The PDK used here is ASAP7 with modified .lib files: the timing, capacitance and power values were changed, while the .lef, .gds and wire RC files are unchanged. All results below are for the modified .lib, and differ from what the original PDK gives.

**src/rtl/dac_spi_tx.sv**
```systemverilog
// Serialises 12-bit samples into a 16-bit SYNC/SCLK/DIN frame for a DAC121S101-style DAC.
// SCLK is derived from clk by a divider; all outputs are registered.
module dac_spi_tx #(
  parameter int unsigned CLK_DIV = 4,
  parameter logic [1:0]  PD_MODE = 2'b00
) (
  input  logic        clk,
  input  logic        reset,
  input  logic        start,
  input  logic [11:0] data_in,
  output logic        busy,
  output logic        tx_done_tick,
  output logic        SCLK,
  output logic        SYNC,
  output logic        DIN
);

  // state  | meaning
  // IDLE   | waiting for start, SYNC/SCLK high
  // SHIFT  | SYNC low, 32 SCLK half-periods, DIN changes on SCLK rise
  // FINISH | SYNC high hold of CLK_DIV clocks before the done tick
  typedef enum logic [1:0] {IDLE, SHIFT, FINISH} state_t;

  localparam logic [7:0] DIV_TC = 8'(CLK_DIV - 1);

  state_t      state, state_n;
  logic [7:0]  div, div_n;
  logic [4:0]  bit_cnt, bit_cnt_n;
  logic [15:0] shreg, shreg_n;
  logic [15:0] frame;
  logic        sclk_n, sync_n, din_n, busy_n, done_n;
  logic        div_tc;

  assign frame  = {2'b00, PD_MODE, data_in};
  assign div_tc = (div == DIV_TC);

  always_ff @(posedge clk or posedge reset) begin
    if (reset) begin
      state        <= IDLE;
      div          <= '0;
      bit_cnt      <= '0;
      shreg        <= '0;
      SCLK         <= 1'b1;
      SYNC         <= 1'b1;
      DIN          <= 1'b0;
      busy         <= 1'b0;
      tx_done_tick <= 1'b0;
    end else begin
      state        <= state_n;
      div          <= div_n;
      bit_cnt      <= bit_cnt_n;
      shreg        <= shreg_n;
      SCLK         <= sclk_n;
      SYNC         <= sync_n;
      DIN          <= din_n;
      busy         <= busy_n;
      tx_done_tick <= done_n;
    end
  end

  always_comb begin
    state_n   = state;
    div_n     = div;
    bit_cnt_n = bit_cnt;
    shreg_n   = shreg;
    sclk_n    = SCLK;
    sync_n    = SYNC;
    din_n     = DIN;
    busy_n    = busy;
    done_n    = 1'b0;

    case (state)
      IDLE: begin
        if (start) begin
          shreg_n   = frame;
          sync_n    = 1'b0;
          din_n     = frame[15];
          sclk_n    = 1'b1;
          busy_n    = 1'b1;
          bit_cnt_n = '0;
          div_n     = '0;
          state_n   = SHIFT;
        end
      end

      SHIFT: begin
        if (div_tc) begin
          div_n  = '0;
          sclk_n = ~SCLK;
          // SCLK low now means this toggle is a rising edge
          if (!SCLK) begin
            bit_cnt_n = bit_cnt + 5'd1;
            if (bit_cnt == 5'd15) begin
              sync_n  = 1'b1;
              din_n   = 1'b0;
              state_n = FINISH;
            end else begin
              shreg_n = {shreg[14:0], 1'b0};
              din_n   = shreg[14];
            end
          end
        end else begin
          div_n = div + 8'd1;
        end
      end

      FINISH: begin
        if (div_tc) begin
          div_n   = '0;
          done_n  = 1'b1;
          busy_n  = 1'b0;
          state_n = IDLE;
        end else begin
          div_n = div + 8'd1;
        end
      end

      default: state_n = IDLE;
    endcase
  end

endmodule

```
**config.mk**
```make
export PLATFORM = asap7
export DESIGN_NAME = dac_spi_tx
export DESIGN_NICKNAME = d
export VERILOG_FILES = /design/src/rtl/dac_spi_tx.sv
export SDC_FILE = /design/constraint.sdc
export NUM_CORES = 1
export LEC_CHECK = 0
export BUFFER_PORTS_ARGS = -buffer_cell BUFx2_ASAP7_75t_R
export CAP_MARGIN = 30
export CORE_MARGIN = 1
export CORE_UTILIZATION = 45
export CORNER = WC
export CTS_CLUSTER_SIZE = 10
export DETAILED_ROUTE_END_ITERATION = 10
export PLACE_DENSITY = 0.77
export SLEW_MARGIN = 5
export SYNTH_ARGS = -nofsm -noshare
export SYNTH_HDL_FRONTEND = slang
export SYNTH_SLANG_ARGS = --single-unit
export WC_NLDM_LIB_FILES = /design/modified/asap7sc7p5t_AO_RVT_SS_nldm_211120.lib /design/modified/asap7sc7p5t_INVBUF_RVT_SS_nldm_220122.lib /design/modified/asap7sc7p5t_OA_RVT_SS_nldm_211120.lib /design/modified/asap7sc7p5t_SIMPLE_RVT_SS_nldm_211120.lib /design/modified/asap7sc7p5t_SEQ_RVT_SS_nldm_220123.lib
```
**constraint.sdc**
```tcl
# times in ps, capacitances in fF
create_clock -name clk -period 790 [get_ports clk]
set_input_delay 118.5 -clock clk [delete_from_list [all_inputs] [get_ports clk]]
set_output_delay 118.5 -clock clk [all_outputs]
set_load 0.5 [all_outputs]
```
**asap7_excerpts/config.mk**
```make
# From asap7/config.mk (excerpt)
# A value set with ?= is a default, which the design's own settings replace.
export DONT_USE_CELLS          = *x1p*_ASAP7* *xp*_ASAP7*
export DONT_USE_CELLS          += SDF* ICG*
export IO_PLACER_H             ?= M4
export IO_PLACER_V             ?= M5
export MIN_ROUTING_LAYER       ?= M2
export MIN_CLK_ROUTING_LAYER   ?= M4
export MAX_ROUTING_LAYER       ?= M7
```
**asap7_excerpts/tech.lef**
```lef
# From asap7/lef/asap7_tech_1x_201209.lef (excerpt)
LAYER M1
  TYPE ROUTING ;
  DIRECTION VERTICAL ;
  PITCH 0.036 ;
  WIDTH 0.018 ;
END M1
LAYER M2
  TYPE ROUTING ;
  DIRECTION HORIZONTAL ;
  WIDTH 0.018 ;
  PITCH 0.045 0.036 ;
END M2
LAYER M3
  TYPE ROUTING ;
  DIRECTION VERTICAL ;
  PITCH 0.036 ;
  WIDTH 0.018 ;
END M3
LAYER M4
  TYPE ROUTING ;
  DIRECTION HORIZONTAL ;
  PITCH 0.048 ;
  WIDTH 0.024 ;
END M4
LAYER M5
  TYPE ROUTING ;
  DIRECTION VERTICAL ;
  PITCH 0.048 ;
  WIDTH 0.024 ;
END M5
LAYER M6
  TYPE ROUTING ;
  DIRECTION HORIZONTAL ;
  PITCH 0.064 ;
  WIDTH 0.032 ;
END M6
LAYER M7
  TYPE ROUTING ;
  DIRECTION VERTICAL ;
  PITCH 0.064 ;
  WIDTH 0.032 ;
  TYPE ROUTING ;
  DIRECTION VERTICAL ;
END M7
# From asap7/lef/asap7sc7p5t_28_R_1x_220121a.lef (excerpt)
SITE asap7sc7p5t
  CLASS CORE ;
  SIZE 0.054 BY 0.270 ;
END asap7sc7p5t
```
**asap7_excerpts/setRC.tcl**
```tcl
# From asap7/setRC.tcl (excerpt)
# kohm/um and fF/um, for estimates until the routed wires are extracted.
set_layer_rc -layer M2 -resistance 4.62311E-02 -capacitance 1.84542E-01
set_layer_rc -layer M3 -resistance 3.63251E-02 -capacitance 1.53955E-01
set_layer_rc -layer M4 -resistance 2.03083E-02 -capacitance 1.89434E-01
set_layer_rc -layer M5 -resistance 1.93005E-02 -capacitance 1.71593E-01
set_layer_rc -layer M6 -resistance 1.18619E-02 -capacitance 1.76146E-01
set_layer_rc -layer M7 -resistance 1.25311E-02 -capacitance 1.47030E-01
set_wire_rc -signal -resistance 3.23151E-02 -capacitance 1.73323E-01
set_wire_rc -clock -resistance 5.13971E-02 -capacitance 1.44549E-01
```
**asap7_excerpts/modified/cells.lib**
```liberty
/* Modified .lib (not the original ASAP7 values) */
/* An excerpt, not the whole library; the values are the modified ones that the flow read. It holds,
   for a selection of cell families, the type with the most total area after synthesis of the first
   run. Some cells of the worst setup path after synthesis of the first run are included. Some of
   that path's arcs have their delay table, with only the index points near the path's slews and
   loads. Of an arc's conditions, only those that set its delay on the path are kept. The other
   tables are samples, cut to their first index points. All files have the units and conditions of
   the first. Other cells, attributes and tables are omitted. */
/* /design/modified/asap7sc7p5t_AO_RVT_SS_nldm_211120.lib (modified) */
library (asap7sc7p5t_AO_RVT_SS_nldm_211120) {
  delay_model : table_lookup;
  capacitive_load_unit (1,ff);
  leakage_power_unit : "1pW";
  time_unit : "1ps";
  voltage_unit : "1V";
  nom_voltage : 0.63;
  lu_table_template (delay_template_7x7_x1) {
    variable_1 : input_net_transition;
    variable_2 : total_output_net_capacitance;
  }
  power_lut_template (power_template_7x7_x1) {
    variable_1 : input_transition_time;
    variable_2 : total_output_net_capacitance;
  }
  cell (AOI22x1_ASAP7_75t_R) {
    area : 0.1458;
    leakage_power () {
      value : 3654.51;
    }
    pin (Y) {
      direction : output;
      function : "(!A1 * !B1) + (!A1 * !B2) + (!A2 * !B1) + (!A2 * !B2)";
      timing () {
        related_pin : "A1";
        timing_sense : negative_unate;
        timing_type : combinational;
        cell_rise (delay_template_7x7_x1) {
          index_1 ("5, 10, 20");
          index_2 ("0.72, 1.44, 2.88");
          values ( \
            "20.3836, 25.8629, 36.7116", \
            "22.1905, 27.5607, 38.5071", \
            "25.7468, 31.0414, 42.0538" \
          );
        }
      }
      internal_power () {
        related_pin : "B2";
        when : "(!A1 * !A2 * B1)";
        rise_power (power_template_7x7_x1) {
          index_1 ("5, 10");
          index_2 ("0.72, 1.44");
          values ( \
            "0.244347, 0.245947", \
            "0.240963, 0.243091" \
          );
        }
      }
    }
    pin (A1) {
      direction : input;
      capacitance : 1.17531;
    }
    pin (A2) {
      direction : input;
      capacitance : 1.33529;
    }
    pin (B1) {
      direction : input;
      capacitance : 1.07234;
    }
    pin (B2) {
      direction : input;
      capacitance : 1.23564;
    }
  }
}
/* /design/modified/asap7sc7p5t_INVBUF_RVT_SS_nldm_220122.lib (modified) */
library (asap7sc7p5t_INVBUF_RVT_SS_nldm_211120) {
  lu_table_template (delay_template_7x7_x1) {
    variable_1 : input_net_transition;
    variable_2 : total_output_net_capacitance;
  }
  cell (BUFx2_ASAP7_75t_R) {
    area : 0.0729;
    leakage_power () {
      value : 1753.89;
    }
    pin (Y) {
      direction : output;
      function : "A";
      timing () {
        related_pin : "A";
        timing_sense : positive_unate;
        timing_type : combinational;
        cell_rise (delay_template_7x7_x1) {
          index_1 ("5, 10");
          index_2 ("1.44, 2.88");
          values ( \
            "22.6986, 27.6255", \
            "24.4629, 29.4118" \
          );
        }
      }
    }
    pin (A) {
      direction : input;
      capacitance : 0.52676;
    }
  }
  cell (INVx1_ASAP7_75t_R) {
    area : 0.04374;
    leakage_power () {
      value : 1131.45;
    }
    pin (Y) {
      direction : output;
      function : "!A";
    }
    pin (A) {
      direction : input;
      capacitance : 0.746608;
    }
  }
  cell (INVx2_ASAP7_75t_R) {
    area : 0.05832;
    pin (Y) {
      direction : output;
      function : "!A";
      timing () {
        related_pin : "A";
        timing_sense : negative_unate;
        timing_type : combinational;
        cell_rise (delay_template_7x7_x1) {
          index_1 ("20, 40, 80");
          index_2 ("1.44, 2.88");
          values ( \
            "15.7287, 21.1337", \
            "20.8231, 28.3868", \
            "27.5087, 37.9874" \
          );
        }
      }
    }
    pin (A) {
      direction : input;
      capacitance : 1.43107;
    }
  }
}
/* /design/modified/asap7sc7p5t_OA_RVT_SS_nldm_211120.lib (modified) */
library (asap7sc7p5t_OA_RVT_SS_nldm_211120) {
  lu_table_template (delay_template_7x7_x1) {
    variable_1 : input_net_transition;
    variable_2 : total_output_net_capacitance;
  }
  power_lut_template (power_template_7x7_x1) {
    variable_1 : input_transition_time;
    variable_2 : total_output_net_capacitance;
  }
  cell (OA211x2_ASAP7_75t_R) {
    area : 0.11664;
    leakage_power () {
      value : 3277.29;
    }
    pin (Y) {
      direction : output;
      function : "(A1 * B * C) + (A2 * B * C)";
      internal_power () {
        related_pin : "C";
        when : "(!A1 * A2 * B)";
        rise_power (power_template_7x7_x1) {
          index_1 ("5, 10, 20");
          index_2 ("1.44, 2.88, 5.76");
          values ( \
            "0.109595, 0.112467, 0.116551", \
            "0.10908, 0.11196, 0.116082", \
            "0.108172, 0.111281, 0.115345" \
          );
        }
      }
    }
    pin (A1) {
      direction : input;
      capacitance : 0.588273;
    }
    pin (A2) {
      direction : input;
      capacitance : 0.625824;
    }
    pin (B) {
      direction : input;
      capacitance : 0.474425;
    }
    pin (C) {
      direction : input;
      capacitance : 0.487703;
    }
  }
  cell (OAI22x1_ASAP7_75t_R) {
    area : 0.1458;
    pin (Y) {
      direction : output;
      function : "(!A1 * !A2) + (!B1 * !B2)";
      timing () {
        related_pin : "B1";
        timing_sense : negative_unate;
        timing_type : combinational;
        when : "(A1 * A2 * !B2)";
        cell_rise (delay_template_7x7_x1) {
          index_1 ("80, 160");
          index_2 ("0.72, 1.44");
          values ( \
            "43.0708, 51.3919", \
            "54.279, 64.7425" \
          );
        }
      }
    }
    pin (A1) {
      direction : input;
      capacitance : 1.28228;
    }
    pin (A2) {
      direction : input;
      capacitance : 1.46223;
    }
    pin (B1) {
      direction : input;
      capacitance : 1.17023;
    }
    pin (B2) {
      direction : input;
      capacitance : 1.35001;
    }
  }
}
/* /design/modified/asap7sc7p5t_SIMPLE_RVT_SS_nldm_211120.lib (modified) */
library (asap7sc7p5t_SIMPLE_RVT_SS_nldm_211120) {
  lu_table_template (delay_template_7x7_x1) {
    variable_1 : input_net_transition;
    variable_2 : total_output_net_capacitance;
  }
  cell (AND3x1_ASAP7_75t_R) {
    area : 0.08748;
    leakage_power () {
      value : 1673.66;
    }
    pin (Y) {
      direction : output;
      function : "(A * B * C)";
    }
    pin (A) {
      direction : input;
      capacitance : 0.603535;
    }
    pin (B) {
      direction : input;
      capacitance : 0.562246;
    }
    pin (C) {
      direction : input;
      capacitance : 0.561377;
    }
  }
  cell (AND4x2_ASAP7_75t_R) {
    area : 0.11664;
    pin (Y) {
      direction : output;
      function : "(A * B * C * D)";
      timing () {
        related_pin : "D";
        timing_sense : positive_unate;
        timing_type : combinational;
        cell_rise (delay_template_7x7_x1) {
          index_1 ("10, 20, 40");
          index_2 ("2.88, 5.76");
          values ( \
            "52.888, 63.3753", \
            "54.5584, 65.0711", \
            "57.5308, 68.0107" \
          );
        }
      }
    }
    pin (A) {
      direction : input;
      capacitance : 0.60711;
    }
    pin (B) {
      direction : input;
      capacitance : 0.56116;
    }
    pin (C) {
      direction : input;
      capacitance : 0.557168;
    }
    pin (D) {
      direction : input;
      capacitance : 0.576608;
    }
  }
  cell (NAND2x1_ASAP7_75t_R) {
    area : 0.08748;
    leakage_power () {
      value : 1050.5;
    }
    pin (Y) {
      direction : output;
      function : "(!A) + (!B)";
    }
    pin (A) {
      direction : input;
      capacitance : 1.18387;
    }
    pin (B) {
      direction : input;
      capacitance : 1.18329;
    }
  }
  cell (NAND2x2_ASAP7_75t_R) {
    area : 0.1458;
    pin (Y) {
      direction : output;
      function : "(!A) + (!B)";
      timing () {
        related_pin : "A";
        timing_sense : negative_unate;
        timing_type : combinational;
        cell_fall (delay_template_7x7_x1) {
          index_1 ("20, 40, 80");
          index_2 ("2.88, 5.76");
          values ( \
            "21.9046, 29.7107", \
            "27.1707, 36.0482", \
            "34.6974, 45.6975" \
          );
        }
      }
    }
    pin (A) {
      direction : input;
      capacitance : 2.29276;
    }
    pin (B) {
      direction : input;
      capacitance : 2.44602;
    }
  }
  cell (NOR2x1_ASAP7_75t_R) {
    area : 0.08748;
    leakage_power () {
      value : 1082.02;
    }
    pin (Y) {
      direction : output;
      function : "(!A * !B)";
      timing () {
        related_pin : "A";
        timing_sense : negative_unate;
        timing_type : combinational;
        cell_rise (delay_template_7x7_x1) {
          index_1 ("5, 10, 20");
          index_2 ("0.72, 1.44");
          values ( \
            "16.8731, 22.4997", \
            "18.8479, 24.5163", \
            "22.2667, 27.9774" \
          );
        }
      }
    }
    pin (A) {
      direction : input;
      capacitance : 1.17526;
    }
    pin (B) {
      direction : input;
      capacitance : 1.19457;
    }
  }
  cell (OR2x2_ASAP7_75t_R) {
    area : 0.08748;
    leakage_power () {
      value : 3018.52;
    }
    pin (Y) {
      direction : output;
      function : "(A) + (B)";
    }
    pin (A) {
      direction : input;
      capacitance : 0.624405;
    }
    pin (B) {
      direction : input;
      capacitance : 0.642604;
    }
  }
  cell (OR5x1_ASAP7_75t_R) {
    area : 0.11664;
    pin (Y) {
      direction : output;
      function : "(A) + (B) + (C) + (D) + (E)";
      timing () {
        related_pin : "D";
        timing_sense : positive_unate;
        timing_type : combinational;
        cell_fall (delay_template_7x7_x1) {
          index_1 ("20, 40");
          index_2 ("2.88, 5.76, 11.52");
          values ( \
            "139.071, 166.701, 214.038", \
            "144.087, 171.735, 219.026" \
          );
        }
      }
    }
    pin (A) {
      direction : input;
      capacitance : 0.637637;
    }
    pin (B) {
      direction : input;
      capacitance : 0.573855;
    }
    pin (C) {
      direction : input;
      capacitance : 0.571816;
    }
    pin (D) {
      direction : input;
      capacitance : 0.573506;
    }
    pin (E) {
      direction : input;
      capacitance : 0.622604;
    }
  }
  cell (TIEHIx1_ASAP7_75t_R) {
    area : 0.04374;
    leakage_power () {
      value : 0.936672;
    }
    pin (H) {
      direction : output;
      function : "1";
    }
  }
  cell (XNOR2x2_ASAP7_75t_R) {
    area : 0.16038;
    leakage_power () {
      value : 3968.75;
    }
    pin (Y) {
      direction : output;
      function : "(A * B) + (!A * !B)";
      timing () {
        related_pin : "A";
        timing_sense : positive_unate;
        timing_type : combinational;
        when : "B";
        cell_rise (delay_template_7x7_x1) {
          index_1 ("5, 10, 20");
          index_2 ("1.44, 2.88, 5.76");
          values ( \
            "52.206, 61.8406, 78.4875", \
            "54.3725, 64.0106, 80.6592", \
            "58.6427, 68.2631, 84.9168" \
          );
        }
      }
    }
    pin (A) {
      direction : input;
      capacitance : 1.11872;
    }
    pin (B) {
      direction : input;
      capacitance : 1.0649;
    }
  }
}
/* /design/modified/asap7sc7p5t_SEQ_RVT_SS_nldm_220123.lib (modified) */
library (asap7sc7p5t_SEQ_RVT_SS_nldm_220123) {
  lu_table_template (delay_template_7x7) {
    variable_1 : input_net_transition;
    variable_2 : total_output_net_capacitance;
  }
  power_lut_template (passive_power_template_7x1) {
    variable_1 : input_transition_time;
  }
  cell (DFFASRHQNx1_ASAP7_75t_R) {
    area : 0.37908;
    leakage_power () {
      value : 3323.64;
    }
    pin (QN) {
      direction : output;
      function : "IQN";
      timing () {
        related_pin : "CLK";
        timing_sense : non_unate;
        timing_type : rising_edge;
        cell_fall (delay_template_7x7) {
          index_1 ("5, 10, 20");
          index_2 ("2.88, 5.76");
          values ( \
            "92.4657, 110.755", \
            "94.1175, 112.395", \
            "97.3954, 115.68" \
          );
        }
      }
    }
    pin (CLK) {
      direction : input;
      capacitance : 0.525118;
      internal_power () {
        when : "(!D * !RESETN * !SETN * !QN)";
        rise_power (passive_power_template_7x1) {
          index_1 ("5, 10");
          values ( \
            "0.210145, 0.208589" \
          );
        }
      }
    }
    pin (D) {
      direction : input;
      capacitance : 0.638651;
    }
    pin (RESETN) {
      direction : input;
      capacitance : 0.85187;
    }
    pin (SETN) {
      direction : input;
      capacitance : 1.24196;
    }
    ff (IQN,IQNN) {
      clear : "!SETN";
      clocked_on : "CLK";
      next_state : "!D";
      preset : "!RESETN";
    }
  }
}
```
(results with the modified .lib)
# == Word level (Yosys, flattened, before mapping) ==
# Index checks and enable logic that the tools add are counted.
# op_classes
n_eq_ne,10
reduce_logical,12
mux,34
addsub,2
bitwise_logic,1
# ops
cell,count
$mux 15,4
$pmux 15 s2,1
$mux 8,2
$pmux 8 s2,1
$mux 5,3
$reduce_and 5->1,3
$mux 1,12
$ne 2x2->1 const B,6
$mux 2,5
$pmux 5 s2,1
$add 8x1->8 const B,1
$eq 8x2->1 const B,1
$pmux 1 s2,4
$pmux 2 s3,1
$reduce_and 3->1,2
$reduce_bool 2->1,3
$add 5x1->5 const B,1
$eq 5x4->1 const B,1
$reduce_and 4->1,1
$eq 2x1->1 const B,1
$eq 2x2->1 const B,1
$logic_not 2->1,1
$reduce_and 2->1,1
$reduce_or 2->1,1
$not 1->1,1
# totals
out_inout_bits,5
wordCells,68
inputBits,15
ff_bits,35

# == Logic depth before layout (Yosys ltp) ==
# Gate-level depths: netlist of the first run.
# depth
depth_word,5
depth_mapped,8

# == Worst setup path before layout of the first run ==
# OpenSTA, ideal clock, no wires.
# synth_timing
path_type,register to register
from,register div[0]
to,register shreg[12]
slack_ps,342.6
synth_period_minus_slack_ps,447.4
path_stages_with_launch,6
t_arrival_ps,408.2
setup_time_ps,39.2
n_path_buf,0
path_cell_list,DFFASRHQNx1 -> INVx2 -> AND4x2 -> NAND2x2 -> OR5x1 -> OAI22x1
# synth_via
elab_chain_len,3
# synth_rtl
item,line,rtl
from (decl),27,"logic [7:0] div, div_n;"
from (signal assigned),50,div <= div_n;
$eq 8x2->1,35,assign div_tc = (div == DIV_TC);
$ne 2x2->1 (no source line),n/a,
$reduce_and 5->1 (no source line),n/a,
to (signal assigned),52,shreg <= shreg_n;
to (decl),29,"logic [15:0] shreg, shreg_n;"
# No other way between the ends.
# A chain may end at the register's enable or synchronous reset.

# == Final worst setup path of the first run ==
# layout_timing
from,register state[0]
to,register shreg[3]
# layout_via
elab_chain_len,3
# layout_rtl
item,line,rtl
from (decl),26,"state_t state, state_n;"
from (signal assigned),49,state <= state_n;
$eq 2x1->1 or $logic_not 2->1 (tied branches),72,case (state)
$ne 2x2->1 (no source line) or $reduce_bool 2->1 (tied branches),n/a,
$reduce_and 5->1 (no source line),n/a,
# Parallel ways exist; a longest one is shown, timed or not.

# == Use of the excerpt's cells after synthesis of the first run ==
# synth_cell_usage
cell,count,area_um2
DFFASRHQNx1,35,13.268
OA211x2,16,1.866
AOI22x1,11,1.604
NAND2x1,17,1.487
AND3x1,11,0.962
INVx1,16,0.700
XNOR2x2,3,0.481
BUFx2,6,0.437
NAND2x2,3,0.437
OAI22x1,3,0.437
NOR2x1,4,0.350
OR2x2,3,0.262
AND4x2,2,0.233
OR5x1,1,0.117
INVx2,1,0.058
TIEHIx1,1,0.044
types not in the excerpt (18),47,5.132
total,180,27.877

# == Slew, load and delay along the worst setup path after synthesis of the first run ==
# OpenSTA, ideal clock, no wires.
# synth_launch
path_type,register to register
launch_clock_arrival_ps,0.0
# synth_arcs
cell,arc,edges,input_transition_ps,load_cap_fF,arc_delay_ps
DFFASRHQNx1,CLK to QN,rise to fall,0.0,4.40,100.5
INVx2,A to Y,fall to rise,66.2,1.69,26.8
AND4x2,D to Y,rise to rise,32.4,4.41,62.0
NAND2x2,A to Y,rise to fall,41.4,3.08,28.0
OR5x1,D to Y,fall to fall,32.6,3.50,148.2
OAI22x1,B1 to Y,fall to rise,83.9,0.64,42.7
# synth_capture
t_arrival_ps,408.2
t_required_ps,750.8
slack_ps,342.6

(results with the modified .lib)
==> results of run 1 <==
worst paths after layout:
kind                       cells past startpoint    endpoint  slack (ps)  startpoint
min reg2reg                                    1    shreg[2]          81    shreg[2]
min                                            2    shreg[0]          80  data_in[0]
min in group asynchronous                      2    shreg[5]          80       reset
max reg2reg                                    6    shreg[3]         214    state[0]
max in group asynchronous                      3  bit_cnt[0]         557       reset
max                                            6    shreg[3]         214    state[0]
metal layers:
metal  wire length [um]  track usage  share of wire
M2                  178       0.1332           0.39
M3                  230       0.1182           0.50
M4                   35      0.01778          0.076
M5                   19      0.02498          0.041
M6                    0            0              0
M7                    0            0              0
through the flow:
stage               setup slack (ps)  instances  utilization
global placement               232.6        281       0.5337
CTS                            218.0        289       0.5436
floorplan                      342.6        214            -
finish                         214.3        289       0.5436
global route                   193.3        289       0.5436
detailed placement             222.7        281       0.5337
logic make-up after synthesis:
kind of cell	count (synthesis)	share of synthesized area
AOI/OAI and AO/OA	50	0.2207
other	1	0.001569
and+or+nand+nor	58	0.1967
buffers and inverters	30	0.06956
DFF	35	0.4759
xor gates and xnor gates	6	0.03556
placed cells by master, fill, tap and decap left out:
cell / synthesis / layout
OAI22x1: 3 / 3
AND2x2: 8 / 8
OR5x1: 1 / 1
XNOR2x2: 3 / 3
AO32x2: 0 / 1
AND3x1: 11 / 11
OA22x2: 1 / 1
AND4x1: 4 / 4
XNOR2x1: 1 / 1
NAND2x1: 17 / 17
XOR2x2: 1 / 1
INVx1: 16 / 15
AO21x1: 3 / 3
INVx2: 1 / 2
AOI21x1: 4 / 4
OAI21x1: 6 / 6
AOI22x1: 11 / 11
XOR2x1: 1 / 1
NAND3x1: 1 / 1
AO32x1: 4 / 3
AND4x2: 2 / 2
NAND2x2: 3 / 3
OA211x2: 16 / 16
OR3x1: 3 / 3
DFFASRHQNx1: 35 / 35
BUFx2: 6 / 29
OR2x2: 3 / 3
TIEHIx1: 1 / 35
OA21x2: 2 / 2
NOR2x1: 4 / 4
OR4x1: 1 / 1
INVx3: 1 / 3
power breakdown:
group	internal, mW	switching (mW)
Clock	0.00487	0.0155
Combinational	0.0197	0.0234
Sequential	0.0588	0.0170
sequential cells by signal, summed over array words and instances (netlist names):
register / cells
SYNC: 1
shreg: 15
bit_cnt: 5
div: 8
busy: 1
tx_done_tick: 1
state: 2
DIN: 1
SCLK: 1
worst register-to-register path, stage delays in order (launching register included):
cell	delay, ps
DFFASRHQNx1	144
INVx3	55
AND2x2	52
OAI21x1	80
NAND2x1	119
BUFx2	84
AOI22x1	35
cell type report:
type / instances / area [sq um] / area share
Sequential cell: 35 / 13.27 / 0.4123
Multi-Input combinational cell: 114 / 12.64 / 0.3928
Timing Repair Buffer: 23 / 1.677 / 0.05211
Tap cell: 56 / 1.633 / 0.05075
Tie cell: 35 / 1.531 / 0.04758
Inverter: 18 / 0.8456 / 0.02628
Clock buffer: 6 / 0.4374 / 0.01359
Clock inverter: 2 / 0.1458 / 0.004531
==> results by group, run 1 <==
Synthesis
  – Top area cells in the synthesized netlist: DFFASRHQNx1 48%, OA211x2 6.7%, AOI22x1 5.8%
  – Mapped Avg Cell Area: 0.1549 sq um
  – Flops & latches, synth: 35
  – Commonest cells in the synthesized netlist: 35 x DFFASRHQNx1, 17 x NAND2x1, 16 x INVx1, 16 x OA211x2
  – Yosys top cell by area: DFFASRHQNx1
  – Most instantiated flip-flop cell in the synthesis netlist: DFFASRHQNx1
  – Sequential element share of the synthesized area: 0.4759
  – Count leader, synth: DFFASRHQNx1
  – Share of Yosys cell area claimed by the top area cell type: 0.4759
  – Count of warnings emitted by yosys: 1
  – Proportion of register bits with asynchronous set or reset after synthesis: 1.000
  – Gate count of the mapped netlist: 180
  – Post-synthesis cell type count: 34
  – Post-synthesis instance area: 27.88 sq um

STA
  – Final Max Slew Viols: 0
  – Unrepaired setup endpoints after global routing: false
  – Setup Skew: 9.728 ps
  – Final hold viol count: 0
  – Relative max-transition margin: 0.4020
  – Maximum clock rate: 1737 MHz
  – Clock period minus final worst setup slack: 575.8 ps
  – WHS: 80.37 ps
  – Final setup violation count: 0
  – Actual slew at the worst max-slew pin: 191.3 ps
  – Setup TNS: 0 ps
  – Period Utilization, post-route: 0.7288

Cells and area
  – Fillers: 310
  – Synth-to-Final Area Change: 15.43%
  – Number of diodes: 0
  – Number of nets in the final layout: 247
  – Fin area: 32.18 sq um
  – Ratio of cells with drive above 1 in the final layout: 0.3176

Clock tree
  – Number of clock sinks seen by CTS: 35
  – CTS tree: done
  – Hold buffers post-CTS: 0
  – Post-cts resize count: 0
  – Number of buffers created by CTS: 5
  – Post-CTS Repair Setup Buffers: 0
  – Clk slew on worst S/H paths: 53 ps
  – Clock Latency Late Sink: 76 ps
  – Maximum level of the CTS H-tree: 2
  – Master cell of the clock root buffer: BUFx2
  – Number of buffers on the longest clock path: 2

Hold path
  – Tightest Hold Check Type: input pin to flip-flop

Worst setup path
  – CP top delay family: simple AND/OR/NAND/NOR gates
  – CP Data Arrival Time: 643 ps
  – Buf/Inv on CP: 2
  – Critical Path RT: 857 ps
  – CP startpoint kind: flip-flop
  – Sequence of cells on the critical path: INVx3 > AND2x2 > OAI21x1 > NAND2x1 > BUFx2 > AOI22x1
  – Worst-path cell with the longest stage delay: DFFASRHQNx1
  – Slowest Stage Delay on Critical Path: 144 ps
  – Setup CP Type: flip-flop to flip-flop
  – Maximum fanout count along the critical path: 13
  – Crit end category: flip-flop

Place
  – Number of buffer cells added on primary ports: 19
  – Half-perimeter wire length after detailed placement: 343 um
  – Routability-driven placement congestion ratio: 0.5447
  – Total cell area at the placement stage: 31.59 sq um

Floorplan
  – Die width: 9.870 um
  – Core outline area: 59.19 sq um
  – Initial Utilization: 0.4709
  – Overall die area: 97.42 sq um
  – Die boundary height: 9.870 um
  – Number of top-level design ports: 20
  – Rows: 28

Run status
  – Status: completed

Pwr
  – Maximum vdd ir drop: 1.113 mV
  – Final Total Pwr: 0.1396 mW
  – Pwr/cell area: 4338 mW/mm^2
  – Lkg Pwr: 333.7 nW

Detailed routing
  – Detail-routed net length per standard cell: 1.599 um
  – Final Routed Wirelength: 462 um
  – Detailed-router iteration count before antenna repair: 4
  – Total via count after detailed routing: 1,857
  – DRC marker count from the first detailed-route iteration: 52
  – Routed vias/inst: 6.426
  – Antenna Violating Nets Remaining: 0
  – DRC violation count after routing: 0

Flow run
  – Max-cap violation count: 0

Global routing
  – Via count of the first global-routing pass: 1,729
  – Pin count of the biggest net entering global routing: 25
  – Global route total overflow: 0
  – Wire length of the first global-routing pass: 747 um
  – Global Route Usage Sum: 0.05998
(Power assumes the default switching activity.)
==> run 2: changes to the inputs <==
ABC_AREA = 1   (was not set)
clock period = 590 ps   (was 790 ps; I/O delays follow)
(results with the modified .lib)
==> results by group, run 2 <==
Run status
  – Status: completed

Floorplan
  – Die boundary height: 10.53 um
  – Overall die area: 110.9 sq um
  – Rows: 31
  – Initial Utilization: 0.4617
  – Die width: 10.53 um
  – Core outline area: 70.96 sq um
  – Number of top-level design ports: 20

STA
  – Final worst-path setup slack: 103.5 ps
  – Setup TNS: 0 ps
  – Unrepaired setup endpoints after global routing: false
  – Period Utilization, post-route: 0.8246
  – Final setup violation count: 0
  – Final hold viol count: 0
  – Final Max Slew Viols: 0
  – Maximum clock rate: 2055 MHz
  – Relative max-transition margin: 0.3097
  – Actual slew at the worst max-slew pin: 220.9 ps
  – Setup Skew: 8.617 ps
  – Clock period minus final worst setup slack: 486.5 ps

Synthesis
  – Most instantiated flip-flop cell in the synthesis netlist: DFFASRHQNx1
  – Share of Yosys cell area claimed by the top area cell type: 0.4050
  – Flops & latches, synth: 35
  – Post-synthesis cell type count: 21
  – Mapped Avg Cell Area: 0.1241 sq um
  – Top area cells in the synthesized netlist: DFFASRHQNx1 40%, AND3x1 9.6%, NOR2x1 8.8%
  – Proportion of register bits with asynchronous set or reset after synthesis: 1.000
  – Commonest cells in the synthesized netlist: 50 x INVx1, 36 x AND3x1, 35 x DFFASRHQNx1
  – Post-synthesis simple-gate area fraction: 0.2724
  – Area share of xor/xnor cells in the synthesized design: 0
  – Dominant combinational cell family by area after synthesis: simple AND/OR/NAND/NOR gates
  – Yosys top cell by area: DFFASRHQNx1
  – Sequential element share of the synthesized area: 0.4050
  – Count of warnings emitted by yosys: 1
  – Count leader, synth: INVx1
  – Post-synthesis instance area: 32.76 sq um
  – Arithmetic-cell share of the synthesized area counting full adders, half adders and majority gates: 0
  – Gate count of the mapped netlist: 264
  – Compound-cell area share of the yosys netlist: 0.2034

Global routing
  – Pin count of the biggest net entering global routing: 30
  – Global route total overflow: 0
  – Global Route Usage Sum: 0.06181
  – Via count of the first global-routing pass: 2,082
  – Wire length of the first global-routing pass: 901 um

Worst setup path
  – Cells on worst reg2reg path: 7
  – Critical Path RT: 639 ps
  – Capturing point of the worst reg2reg path: shreg[3]
  – Maximum fanout count along the critical path: 18
  – Worst-path cell with the longest stage delay: DFFASRHQNx1
  – Setup slack on the worst flop-to-flop path: 103 ps
  – Critical path destination: shreg[3]
  – CP startpoint kind: flip-flop
  – Setup CP Type: flip-flop to flip-flop
  – Sequence of cells on the critical path: INVx5 > AND2x4 > BUFx2 > NOR2x1 > AO21x1 > AND3x1 > NOR2x1
  – Launch point of the critical path: state[0]
  – CP Data Arrival Time: 536 ps
  – Slowest Stage Delay on Critical Path: 143 ps
  – Crit end category: flip-flop
  – Most frequent cell on the critical path: NOR2x1
  – Startpoint of the most critical register-to-register path: state[0]

Clock tree
  – Clk slew on worst S/H paths: 60 ps
  – Number of clock sinks seen by CTS: 35
  – Master cell of the clock root buffer: BUFx2
  – Number of buffers on the longest clock path: 2
  – Hold buffers post-CTS: 0
  – Number of buffers created by CTS: 5
  – Clock Latency Late Sink: 77 ps
  – Maximum level of the CTS H-tree: 2
  – Post-CTS Repair Setup Buffers: 0
  – Post-cts resize count: 0
  – CTS tree: done

Cells and area
  – Synth-to-Final Area Change: 13.13%
  – Most common cell after layout, fill and taps aside: INVx1
  – Number of nets in the final layout: 333
  – Top Registers: shreg: 15 flops, div: 8 flops, bit_cnt: 5 flops
  – Final standard cell utilization of the core: 0.5223
  – Register containing the most flip-flops in the final layout: shreg
  – Number of flip-flops in the largest register: 15
  – Number of diodes: 0
  – Ratio of cells with drive above 1 in the final layout: 0.1818
  – Most frequent cells in the layout: 49 x INVx1, 36 x AND3x1, 35 x DFFASRHQNx1, 35 x TIEHIx1, 33 x NOR2x1

Pwr
  – Pwr/cell area: 1837 mW/mm^2
  – Final Total Pwr: 0.06807 mW
  – Maximum vdd ir drop: 0.7620 mV
  – Lkg Pwr: 508.3 nW

Detailed routing
  – DRC violation count after routing: 0
  – Detail-routed net length per standard cell: 1.367 um
  – Routed vias/inst: 5.774
  – Final Routed Wirelength: 521 um
  – DRC marker count from the first detailed-route iteration: 40
  – Total via count after detailed routing: 2,200
  – Detailed-router iteration count before antenna repair: 3
  – Antenna Violating Nets Remaining: 0

Place
  – Routability-driven placement congestion ratio: 0.5235
  – Number of buffer cells added on primary ports: 19
  – Half-perimeter wire length after detailed placement: 395.6 um
  – Post-place setup slack: 110.9 ps

Flow run
  – Max-cap violation count: 0

Hold path
  – Tightest Hold Check Type: input pin to asynchronous set/reset pin
-- run 2: changes by cell type in the layout (fill, tap and decap cells not counted), moves of 7 or more --
cell | before | now
AND3x1 | 11 | 36
AOI22x1 | 11 | 0
INVx1 | 15 | 49
OA211x2 | 16 | 0
NOR2x1 | 4 | 33
AOI21x1 | 4 | 23
AO21x1 | 3 | 21
AND2x2 | 8 | 15
-- run 2: kinds of logic (layout without fill, tap and decap cells) --
family / count (synthesis) / after routing
compound gates: 62 / 62
flops: 35 / 35
simple gates: 101 / 101
other cells: 1 / 35
buf+inv: 65 / 86
-- run 2: worst max-delay path: cells and delay by family, from the launching register on --
kind | cells | cell delay, ps
flip-flops | 1 | 143
buffers and inverters | 2 | 122
AND/OR/NAND/NOR | 4 | 145
AO/OA/AOI/OAI | 1 | 47
-- run 2: stage by stage --
step                      hold slack [ps]  cell area (sq um)  instances
after CTS                           54.96              37.06        381
after detailed placement            87.33              36.46        373
after global placement              86.49              36.46        373
after global routing                48.83              37.06        381
final                               54.39              37.06        381
after floorplan                     82.38              34.25        298
-- run 2: layer usage --
| metal | wire length [um] | vias up | track usage |
|---|---|---|---|
| M6 | 0 | 0 | 0 |
| M1 | - | 902 | - |
| M3 | 270 | 88 | 0.1253 |
| M7 | 0 | - | 0 |
| M5 | 15 | 0 | 0.01797 |
| M4 | 35 | 14 | 0.01800 |
| M2 | 199 | 1196 | 0.1391 |
-- run 2: cell type report --
type / count / area [sq um]
repair buffers: 25 / 1.852
clock inverters: 3 / 0.2333
inverters: 53 / 2.420
flip-flops and latches: 35 / 13.27
clock buffers: 5 / 0.3645
tie cells: 35 / 1.531
fillers: 385 / 33.90
well taps: 62 / 1.808
multi-input cells: 163 / 15.59
-- run 2: worst min path at each step --
stage / from / to / slack (ps)
6_report: reset / shreg[1] / 54
5_1_grt: data_in[0] / shreg[0] / 49
4_1_cts: data_in[0] / shreg[0] / 55
3_5_place_dp: busy / busy / 87
3_3_place_gp: busy / busy / 86
2_1_floorplan: shreg[0] / shreg[0] / 82
-- run 2: power breakdown --
part	internal [mW]	switching (mW)	total, mW
logic	0.000712	0.00348	0.00463
clock network	0.00646	0.0227	0.0292
registers	0.0342	0	0.0343
total	0.0414	0.0262	0.0681
==> run 3: changes to the inputs <==
PLACE_DENSITY = 0.79   (was 0.77)
clock period = 410 ps   (was 590 ps; I/O delays follow)
(results with the modified .lib)
==> results by group, run 3 (synthesis gave the netlist of run 2 again) <==
STA
  – WHS: 23.65 ps
  – Final worst-path setup slack: 14.84 ps
  – Final Max Slew Viols: 0
  – Maximum clock rate: 2531 MHz
  – Clock period minus final worst setup slack: 395.2 ps
  – Final hold viol count: 0
  – Setup Skew: 9.389 ps
  – Final setup violation count: 0
  – Period Utilization, post-route: 0.9638
  – Unrepaired setup endpoints after global routing: false
  – Relative max-transition margin: 0.4460
  – Actual slew at the worst max-slew pin: 177.3 ps

Place
  – Total cell area at the placement stage: 37.53 sq um
  – Half-perimeter wire length after detailed placement: 410.4 um
  – Post-place setup slack: 3.509 ps
  – Number of cells in the design after placement: 382
  – Routability-driven placement congestion ratio: 0.5231
  – Number of buffer cells added on primary ports: 19

Clock tree
  – Clock Latency Late Sink: 74 ps
  – Number of buffers created by CTS: 5
  – Maximum level of the CTS H-tree: 2
  – Master cell of the clock root buffer: BUFx2
  – Number of buffers on the longest clock path: 2
  – Number of clock sinks seen by CTS: 35
  – Clk slew on worst S/H paths: 54 ps
  – CTS tree: done
  – Hold buffers post-CTS: 0

Global routing
  – Via count of the first global-routing pass: 2,165
  – Global route total overflow: 0
  – Pin count of the biggest net entering global routing: 30
  – Wire length of the first global-routing pass: 947 um
  – Global Route Usage Sum: 0.06504

Detailed routing
  – Detailed-router iteration count before antenna repair: 2
  – Routed vias/inst: 5.977
  – Antenna Violating Nets Remaining: 0
  – Final Routed Wirelength: 549 um
  – Detail-routed net length per standard cell: 1.401 um
  – Total via count after detailed routing: 2,343
  – DRC violation count after routing: 0
  – DRC marker count from the first detailed-route iteration: 91

Cells and area
  – Number of nets in the final layout: 344
  – Fin area: 38.32 sq um
  – Register containing the most flip-flops in the final layout: shreg
  – Top Registers: shreg: 15 flops, div: 8 flops, bit_cnt: 5 flops
  – Most common cell after layout, fill and taps aside: INVx1
  – Number of diodes: 0
  – Ratio of cells with drive above 1 in the final layout: 0.2091
  – Synth-to-Final Area Change: 16.96%
  – Number of flip-flops in the largest register: 15
  – Final std cells w/o fill: 392
  – Most frequent cells in the layout: 49 x INVx1, 36 x AND3x1, 35 x DFFASRHQNx1, 35 x TIEHIx1, 34 x BUFx2

Flow run
  – Max-cap violation count: 0

Hold path
  – Tightest Hold Check Type: input pin to asynchronous set/reset pin

Worst setup path
  – Slowest Stage Delay on Critical Path: 93 ps
  – Sequence of cells on the critical path: BUFx3 > BUFx3 > AO21x1 > AOI21x1 > BUFx10 > AND3x1 > INVx1 > NAND2x1
  – CP Data Arrival Time: 442 ps
  – CP top delay family: buffers and inverters
  – Maximum fanout count along the critical path: 29
  – Setup CP Type: flip-flop to flip-flop
  – Crit end category: flip-flop
  – Most frequent cell on the critical path: BUFx3
  – CP Depth: 8
  – CP startpoint kind: flip-flop
  – Buf/Inv on CP: 4
  – Worst-path cell with the longest stage delay: DFFASRHQNx1
  – Critical Path RT: 457 ps
  – Cells on worst reg2reg path: 8

Pwr
  – Pwr/cell area: 2458 mW/mm^2
  – Final Total Pwr: 0.09417 mW
  – Lkg Pwr: 548.3 nW
  – Maximum vdd ir drop: 1.135 mV

Floorplan
  – Die boundary height: 10.53 um
  – Number of top-level design ports: 20
  – Rows: 31
  – Core outline area: 70.96 sq um
  – Initial Utilization: 0.4617
  – Overall die area: 110.9 sq um
  – Die width: 10.53 um

Run status
  – Status: completed
[run 3: stage by stage]
| stage | utilization | setup TNS [ps] |
|---|---|---|
| finish | 0.5400 | 0 |
| global route | 0.5400 | 0 |
| CTS | 0.5391 | 0 |
| detailed placement | 0.5289 | 0 |
| global placement | 0.5289 | 0 |
| floorplan | - | -9.319 |
[run 3: area by class of cell]
cell class | count | area (sq um)
Clock buffer | 7 | 0.5103
Inverter | 53 | 2.420
Multi-Input combinational cell | 163 | 15.59
Tie cell | 35 | 1.531
Fill cell | 405 | 32.64
Clock inverter | 1 | 0.05832
Tap cell | 62 | 1.808
Timing Repair Buffer | 36 | 3.135
Sequential cell | 35 | 13.27
[run 3: report_power, final]
| part | internal (mW) | switching, mW | leakage [nW] |
|---|---|---|---|
| Sequential | 0.0492 | 0 | 63.0 |
| Combinational | 0.00111 | 0.00507 | 478 |
| Clock | 0.00940 | 0.0288 | 7.27 |
| Total | 0.0597 | 0.0339 | 548 |
[run 3: routing by layer]
| layer | share of wire | track usage | routed length, um | vias up |
|---|---|---|---|---|
| M7 | 0 | 0 | 0 | - |
| M6 | 0 | 0 | 0 | 0 |
| M5 | 0.016 | 0.01224 | 9 | 0 |
| M4 | 0.10 | 0.01984 | 56 | 14 |
| M3 | 0.49 | 0.1312 | 268 | 128 |
| M2 | 0.39 | 0.1526 | 215 | 1277 |
| M1 | - | - | - | 924 |
[run 3: path summary, 6_finish.rpt]
| path | end | from | slack [ps] |
|---|---|---|---|
| min | shreg[3] | reset | 24 |
| max reg2reg | shreg[14] | state[0] | 15 |
| max in group asynchronous | div[0] | reset | 251 |
| min in group clk | shreg[0] | data_in[0] | 37 |
| min reg2reg | shreg[0] | shreg[0] | 85 |
| max | shreg[14] | state[0] | 15 |
[run 3: timing repair]
action | in CTS | in global routing
endpoints found under the setup margin | 2 | 1
resized for setup | 0 | 2
setup buffers | 2 | 0
